<file path="config.mk">
export PLATFORM = asap7
export DESIGN_NAME = transmitter_uart
export DESIGN_NICKNAME = d
export VERILOG_FILES = /design/src/rtl/uart_pkg.sv /design/src/rtl/tx_baud_gen.sv /design/src/rtl/transmitter_uart.sv
export SDC_FILE = /design/constraint.sdc
export NUM_CORES = 1
export LEC_CHECK = 0
export BUFFER_PORTS_ARGS = -buffer_cell BUFx2_ASAP7_75t_R
export CORE_AREA = 1 1 9.3 13.5
export CORNER = TC
export DETAILED_ROUTE_END_ITERATION = 7
export DIE_AREA = 0 0 10.3 14.5
export PLACE_DENSITY = 0.74
export SETUP_SLACK_MARGIN = 50.0
export SYNTH_ARGS = -nofsm -noshare
export SYNTH_HDL_FRONTEND = slang
export SYNTH_SLANG_ARGS = --single-unit
</file>
<file path="constraint.sdc">
# times in ps, capacitances in fF
create_clock -name clk -period 330 [get_ports clk]
set_input_delay 66 -clock clk [delete_from_list [all_inputs] [get_ports clk]]
set_output_delay 66 -clock clk [all_outputs]
set_load 0.5 [all_outputs]
</file>
<file path="src/rtl/uart_pkg.sv">
// Shared definitions for the UART transmitter: FSM state encoding, oversample
// factor and the baud_select -> clock divisor mapping.
package uart_pkg;

   localparam int unsigned OVERSAMPLE_DEF = 32'd16;

   typedef enum logic [2:0] {
      ST_IDLE   = 3'd0,
      ST_START  = 3'd1,
      ST_DATA   = 3'd2,
      ST_PARITY = 3'd3,
      ST_STOP   = 3'd4
   } tx_state_e;

   function automatic int unsigned baud_rate(input logic [2:0] sel);
      int unsigned rate;
      case (sel)
         3'b000:  rate = 32'd300;
         3'b001:  rate = 32'd1200;
         3'b010:  rate = 32'd4800;
         3'b011:  rate = 32'd9600;
         3'b100:  rate = 32'd19200;
         3'b101:  rate = 32'd38400;
         3'b110:  rate = 32'd57600;
         default: rate = 32'd115200;
      endcase
      return rate;
   endfunction

   // Rounded clk_freq / (baud * oversample), never below 1 so the divider always ticks.
   function automatic logic [31:0] baud_divisor(input int unsigned clk_freq,
                                                input int unsigned oversample,
                                                input logic [2:0]  sel);
      int unsigned den;
      int unsigned div;
      den = baud_rate(sel) * oversample;
      div = (clk_freq + den / 32'd2) / den;
      if (div == 32'd0) begin
         div = 32'd1;
      end else begin
         div = div;
      end
      return div;
   endfunction

   function automatic logic even_parity(input logic [7:0] data);
      return ^data;
   endfunction

endpackage

</file>
<file path="src/rtl/tx_baud_gen.sv">
// Oversample tick generator: one-clock pulse every DIV clocks for the selected rate.
// The divisor table is resolved at elaboration, so no runtime divider is built.
module tx_baud_gen
   import uart_pkg::*;
#(
   parameter int unsigned CLK_FREQ   = 32'd50_000_000,
   parameter int unsigned OVERSAMPLE = OVERSAMPLE_DEF
) (
   input  logic       clk,
   input  logic       reset,
   input  logic [2:0] baud_select,
   output logic       tick
);

   localparam logic [31:0] DIV_TAB [0:7] = '{
      baud_divisor(CLK_FREQ, OVERSAMPLE, 3'd0),
      baud_divisor(CLK_FREQ, OVERSAMPLE, 3'd1),
      baud_divisor(CLK_FREQ, OVERSAMPLE, 3'd2),
      baud_divisor(CLK_FREQ, OVERSAMPLE, 3'd3),
      baud_divisor(CLK_FREQ, OVERSAMPLE, 3'd4),
      baud_divisor(CLK_FREQ, OVERSAMPLE, 3'd5),
      baud_divisor(CLK_FREQ, OVERSAMPLE, 3'd6),
      baud_divisor(CLK_FREQ, OVERSAMPLE, 3'd7)
   };

   logic [31:0] div_s;
   logic [31:0] cnt_q, cnt_d;
   logic [2:0]  sel_q, sel_d;
   logic        tick_q, tick_d;

   // Next divider count; a rate change restarts the count from zero.
   always_comb begin
      div_s  = DIV_TAB[baud_select];
      sel_d  = baud_select;
      cnt_d  = cnt_q;
      tick_d = 1'b0;
      if (baud_select != sel_q) begin
         cnt_d  = 32'd0;
         tick_d = 1'b0;
      end else if (cnt_q >= div_s - 32'd1) begin
         cnt_d  = 32'd0;
         tick_d = 1'b1;
      end else begin
         cnt_d  = cnt_q + 32'd1;
         tick_d = 1'b0;
      end
   end

   // Divider state registers.
   always_ff @(posedge clk) begin
      if (!reset) begin
         cnt_q  <= 32'd0;
         sel_q  <= baud_select;
         tick_q <= 1'b0;
      end else begin
         cnt_q  <= cnt_d;
         sel_q  <= sel_d;
         tick_q <= tick_d;
      end
   end

   assign tick = tick_q;

endmodule

</file>
<file path="src/rtl/transmitter_uart.sv">
// UART transmitter: start bit, 8 data bits LSB first, even parity, stop bit,
// with a one-byte holding register so the next byte can queue during a frame.
module transmitter_uart
   import uart_pkg::*;
#(
   parameter int unsigned CLK_FREQ   = 32'd50_000_000,
   parameter int unsigned OVERSAMPLE = OVERSAMPLE_DEF
) (
   input  logic       clk,
   input  logic       reset,
   input  logic [2:0] baud_select,
   input  logic       Tx_EN,
   input  logic       Tx_WR,
   input  logic [7:0] Tx_DATA,
   output logic       TxD,
   output logic       Tx_READY,
   output logic       Tx_BUSY,
   output logic       Tx_DONE,
   output logic       Tx_OVERRUN
);

   localparam int          TW        = (OVERSAMPLE > 32'd1) ? $clog2(OVERSAMPLE) : 1;
   localparam logic [TW-1:0] TICK_LAST = TW'(OVERSAMPLE - 32'd1);

   logic            tick_s;
   logic            bit_end_s;
   logic            load_s;
   logic            accept_s;

   tx_state_e       state_q, state_d;
   logic [TW-1:0]   tick_cnt_q, tick_cnt_d;
   logic [2:0]      bit_idx_q, bit_idx_d;
   logic [7:0]      shift_q, shift_d;
   logic            parity_q, parity_d;
   logic [7:0]      hold_q, hold_d;
   logic            ready_q, ready_d;
   logic            txd_q, txd_d;
   logic            busy_q, busy_d;
   logic            done_q, done_d;
   logic            overrun_q, overrun_d;

   tx_baud_gen #(
      .CLK_FREQ   (CLK_FREQ),
      .OVERSAMPLE (OVERSAMPLE)
   ) u_baud_gen (
      .clk         (clk),
      .reset       (reset),
      .baud_select (baud_select),
      .tick        (tick_s)
   );

   // Frame sequencing, holding-register handshake and registered line outputs.
   always_comb begin
      state_d    = state_q;
      tick_cnt_d = tick_cnt_q;
      bit_idx_d  = bit_idx_q;
      shift_d    = shift_q;
      parity_d   = parity_q;
      hold_d     = hold_q;
      ready_d    = ready_q;
      txd_d      = txd_q;
      done_d     = 1'b0;
      load_s     = 1'b0;
      bit_end_s  = tick_s && (tick_cnt_q == TICK_LAST);

      if (tick_s && (state_q != ST_IDLE)) begin
         tick_cnt_d = bit_end_s ? '0 : tick_cnt_q + 1'b1;
      end else begin
         tick_cnt_d = tick_cnt_q;
      end

      case (state_q)
         ST_IDLE: begin
            load_s = tick_s && Tx_EN && !ready_q;
         end
         ST_START: begin
            if (bit_end_s) begin
               state_d   = ST_DATA;
               bit_idx_d = 3'd0;
               txd_d     = shift_q[0];
            end else begin
               state_d = ST_START;
            end
         end
         ST_DATA: begin
            if (bit_end_s && (bit_idx_q == 3'd7)) begin
               state_d = ST_PARITY;
               txd_d   = parity_q;
            end else if (bit_end_s) begin
               shift_d   = {1'b0, shift_q[7:1]};
               bit_idx_d = bit_idx_q + 3'd1;
               txd_d     = shift_q[1];
            end else begin
               state_d = ST_DATA;
            end
         end
         ST_PARITY: begin
            if (bit_end_s) begin
               state_d = ST_STOP;
               txd_d   = 1'b1;
            end else begin
               state_d = ST_PARITY;
            end
         end
         ST_STOP: begin
            if (bit_end_s) begin
               done_d = 1'b1;
               load_s = Tx_EN && !ready_q;
               state_d = ST_IDLE;
               txd_d   = 1'b1;
            end else begin
               state_d = ST_STOP;
            end
         end
         default: begin
            state_d = ST_IDLE;
            txd_d   = 1'b1;
         end
      endcase

      // Moving the held byte into the shifter both starts a frame and frees the holding slot.
      if (load_s) begin
         shift_d    = hold_q;
         parity_d   = even_parity(hold_q);
         state_d    = ST_START;
         txd_d      = 1'b0;
         tick_cnt_d = '0;
         bit_idx_d  = 3'd0;
      end else begin
         shift_d = shift_d;
      end

      accept_s  = Tx_WR && (ready_q || load_s);
      overrun_d = Tx_WR && !accept_s;
      if (accept_s) begin
         hold_d  = Tx_DATA;
         ready_d = 1'b0;
      end else if (load_s) begin
         ready_d = 1'b1;
      end else begin
         ready_d = ready_q;
      end

      busy_d = (state_d != ST_IDLE);
   end

   // State and output registers.
   always_ff @(posedge clk) begin
      if (!reset) begin
         state_q    <= ST_IDLE;
         tick_cnt_q <= '0;
         bit_idx_q  <= 3'd0;
         shift_q    <= 8'h00;
         parity_q   <= 1'b0;
         hold_q     <= 8'h00;
         ready_q    <= 1'b1;
         txd_q      <= 1'b1;
         busy_q     <= 1'b0;
         done_q     <= 1'b0;
         overrun_q  <= 1'b0;
      end else begin
         state_q    <= state_d;
         tick_cnt_q <= tick_cnt_d;
         bit_idx_q  <= bit_idx_d;
         shift_q    <= shift_d;
         parity_q   <= parity_d;
         hold_q     <= hold_d;
         ready_q    <= ready_d;
         txd_q      <= txd_d;
         busy_q     <= busy_d;
         done_q     <= done_d;
         overrun_q  <= overrun_d;
      end
   end

   assign TxD        = txd_q;
   assign Tx_READY   = ready_q;
   assign Tx_BUSY    = busy_q;
   assign Tx_DONE    = done_q;
   assign Tx_OVERRUN = overrun_q;

endmodule

</file>
==> impl_metrics.csv <==
group,metric,value,unit
sta,final-hold-violation-count,0,
yosys,synth_cells,353,
sta,fmaxAchievable,3470,MHz
yosys,yosysMostFrequentCell,"DFFHQNx1",
critical_path,cp-endpoint,"u_baud_gen.cnt_q[10]$_SDFF_PP0_",
clocking,clock-root-buffer,"BUFx4",
detailed_routing,vias,3258,
sta,setup_violations,0,
die,ios,20,
final_layout,drive_gt1_frac,0.413,
power_and_ir_drop,power_frac_seq,0.463,
final_layout,diodes,0,
clocking,clock_path_buffers,2,
detailed_routing,drt-total-wl,854,µm
yosys,seq_area_frac_synth,0.400,
placement,port_buffers,19,
critical_path,timing.rr.end,"u_baud_gen.cnt_q[10]$_SDFF_PP0_",
min_path,hp-class,"input pin to flip-flop",
yosys,yosysUniqueCellTypes,40,
detailed_routing,viasPerCell,6.29,
die,core_area,103,µm²
yosys,synth_area,49.6,µm²
power_and_ir_drop,ir_drop,2930,µV
run_status,status,"finished, final reports clean",
power_and_ir_drop,clkPwrFrac,0.441,
power_and_ir_drop,internal_power,424,µW
global_routing,grt_overflow_total,0,
sta,setup_tns,0,ps
clocking,cts_tree,"done",
clocking,cts_hold_buf,0,
critical_path,critPathKind,"flip-flop to flip-flop",
critical_path,reg2reg_depth,7,
yosys,ys_ff_latch,68,
critical_path,cp.required,379,ps
placement,dp_hpwl,606,µm
sta,worstMarginPinSlew,70.0,ps
clocking,cts_sinks,68,
critical_path,timing.reg2reg.setup_slack,42,ps
power_and_ir_drop,p_per_area,9200,nW/µm²
critical_path,worstReg2RegStart,"u_baud_gen.cnt_q[6]$_SDFF_PP0_",
critical_path,end_kind,"flip-flop",
yosys,ys_async_sr_fraction,0,
detailed_routing,final_antenna_net_count,0,
sta,maxSlewViolCount,0,
clocking,clk_latency,62,ps
detailed_routing,drc,0,
power_and_ir_drop,fin_total_pwr,543,µW
yosys,yosys-top-cells-count,"DFFHQNx1 (68), NAND2x1 (34), INVx1 (29)",
clocking,ctsHtreeMaxLevel,3,
die,rows,46,
detailed_routing,wl_m2,283,µm
die,start_util,0.483,
yosys,post-synth-top-area-cell,"DFFHQNx1",
final_layout,nets,437,
yosys,ys.flop_type,"DFFHQNx1",
final_layout,synthToLayoutAreaGrowth,19.2,%
detailed_routing,drt_iter0_drc,58,
sta,period_share,0.874,
power_and_ir_drop,p_leak,0.0562,µW
sta,grt_setup_unrepaired,"yes",
global_routing,track_usage,0.0725,
die,die_x,10.3,µm
detailed_routing,dr.pass1.iters,4,
flow_run,max-cap-violations,0,
detailed_routing,m4WireLength,49,µm
placement,gp_congestion,0.583,
power_and_ir_drop,switching_share,0.220,
detailed_routing,wl_per_cell,1.65,µm
sta,period_needed,288,ps
sta,finClkSkew,4.19,ps
critical_path,cp-start-kind,"flip-flop",
critical_path,cp-startpoint,"u_baud_gen.cnt_q[6]$_SDFF_PP0_",
clocking,cts_buffers,9,
clocking,cts.clk_slew.worst_paths,23,ps
yosys,syn-mean-instance-area,0.140,µm²
power_and_ir_drop,p_sw,120,µW
yosys,synth_top_area_frac,0.400,
yosys,synth_area_leaders,"DFFHQNx1 (40%), NAND2x1 (6.0%), OA211x2 (4.7%)",
die,die_area,149,µm²
global_routing,grt_pass1_vias,3160,
global_routing,grt_max_degree,26,
sta,slew_headroom,0.781,
critical_path,crit_fanout,8,
critical_path,cp.arrival,338,ps
yosys,yosysWarnings,1,
global_routing,grt_pass1_wl,1.40,mm
die,die_h,14.5,µm
power_and_ir_drop,power_frac_comb,0.096,
detailed_routing,m3RoutedLength,500,µm
==> kinds of logic (layout without fill, tap and decap cells) <==
kind of cell	Yosys count	after routing	synth area share
DFF	68	68	0.400
and+or+nand+nor	127	127	0.239
adders and majority gates	1	1	0.00265
xor gates and xnor gates	23	23	0.0756
buffers and inverters	52	106	0.0803
other	1	18	0.000883
AOI/OAI and AO/OA	81	83	0.201
==> sequential cells by signal, indices dropped and copies added, names as in the netlist, 3 cells and up <==
register and flops:
state_q 3, hold_q 8, u_baud_gen.cnt_q 32, bit_idx_q 3, u_baud_gen.sel_q 3, shift_q 8
tick_cnt_q 4
==> cell usage in the layout, fill, tap and decap left out, drive strengths merged <==
master,Yosys,routed
BUF,22,74
DFFHQN,68,68
NAND2,35,35
INV,30,32
OA211,20,20
AND4,20,20
TIELO,1,18
AND3,17,17
OA21,15,15
XNOR2,15,15
OR3,14,14
AO21,14,14
AND2,11,11
NOR2,10,10
OAI21,10,10
OR2,9,9
XOR2,8,8
OR4,5,5
OA31,4,5
AO211,3,4
AO32,3,3
OAI22,3,3
OR5,3,3
AO22,2,2
NOR3,2,2
AOI211,2,2
AOI21,2,2
MAJ,1,1
AO221,1,1
OA33,1,1
AOI221,1,1
AND5,1,1
==> final cells by class <==
type	instances	area [µm²]
clock buffers	13	2.35
fillers	509	43.6
multi-input cells	234	26.5
flip-flops and latches	68	19.9
inverters	30	1.33
tie cells	18	0.787
well taps	92	2.68
repair buffers	61	5.34
clock inverters	2	0.190
==> per-layer routing <==
| metal | part of all wire | global-route usage |
|---|---|---|
| M7 | 0 | 0 |
| M6 | 0 | 0 |
| M5 | 0.025 | 0.0216 |
| M4 | 0.057 | 0.0221 |
| M3 | 0.59 | 0.172 |
| M2 | 0.33 | 0.132 |
==> timing repair <==
action | 4_1_cts | 5_1_grt
gates cloned | 3 | 0
setup buffers | 7 | 7
pin swaps | 9 | 9
setup endpoints to repair | 34 | 31
gates resized for setup | 11 | 4
==> through the flow <==
step           hold slack, ps  cells  setup WS [ps]  cell area, µm²   util
2_1_floorplan            55.4    370           26.4            51.1      -
3_3_place_gp             66.4    486          -10.4            54.4  0.530
3_5_place_dp             67.2    486          -12.8            54.4  0.530
4_1_cts                  21.3    511           43.7            58.3  0.569
5_1_grt                  18.7    518           37.4            59.1  0.576
6_report                 22.6    518           41.7            59.1  0.576
==> worst min path at each step <==
stage / slack [ps] / to / start / cells after the start
2_1_floorplan: 55 / u_baud_gen.sel_q[0]$_DFF_P_ / baud_select[0] / 0
3_3_place_gp: 66 / shift_q[7]$_SDFFE_PN0P_ / shift_q[7]$_SDFFE_PN0P_ / 2
3_5_place_dp: 67 / shift_q[7]$_SDFFE_PN0P_ / shift_q[7]$_SDFFE_PN0P_ / 2
4_1_cts: 21 / Tx_OVERRUN$_SDFF_PN0_ / Tx_WR / 2
5_1_grt: 19 / Tx_OVERRUN$_SDFF_PN0_ / Tx_WR / 2
6_report: 23 / Tx_OVERRUN$_SDFF_PN0_ / Tx_WR / 2
==> power groups by stage <==
| stage | Clock, µW | Combinational (µW) | Sequential, µW |
|---|---|---|---|
| global placement | 0 | 49.0 | 262 |
| global route | 249 | 54.4 | 252 |
| CTS | 241 | 51.3 | 252 |
| floorplan | 0 | 45.7 | 261 |
| finish | 240 | 51.9 | 252 |
| detailed placement | 0 | 49.5 | 262 |
==> worst max-delay path, stage by stage (launching register included) <==
cell and delay (ps):
DFFHQNx1 68, BUFx3 27, OR3x1 16, AO21x1 20, OA21x2 22, AND4x1 35, AO211x2 44, AND4x2 40
Power figures use the tool's default switching activity.
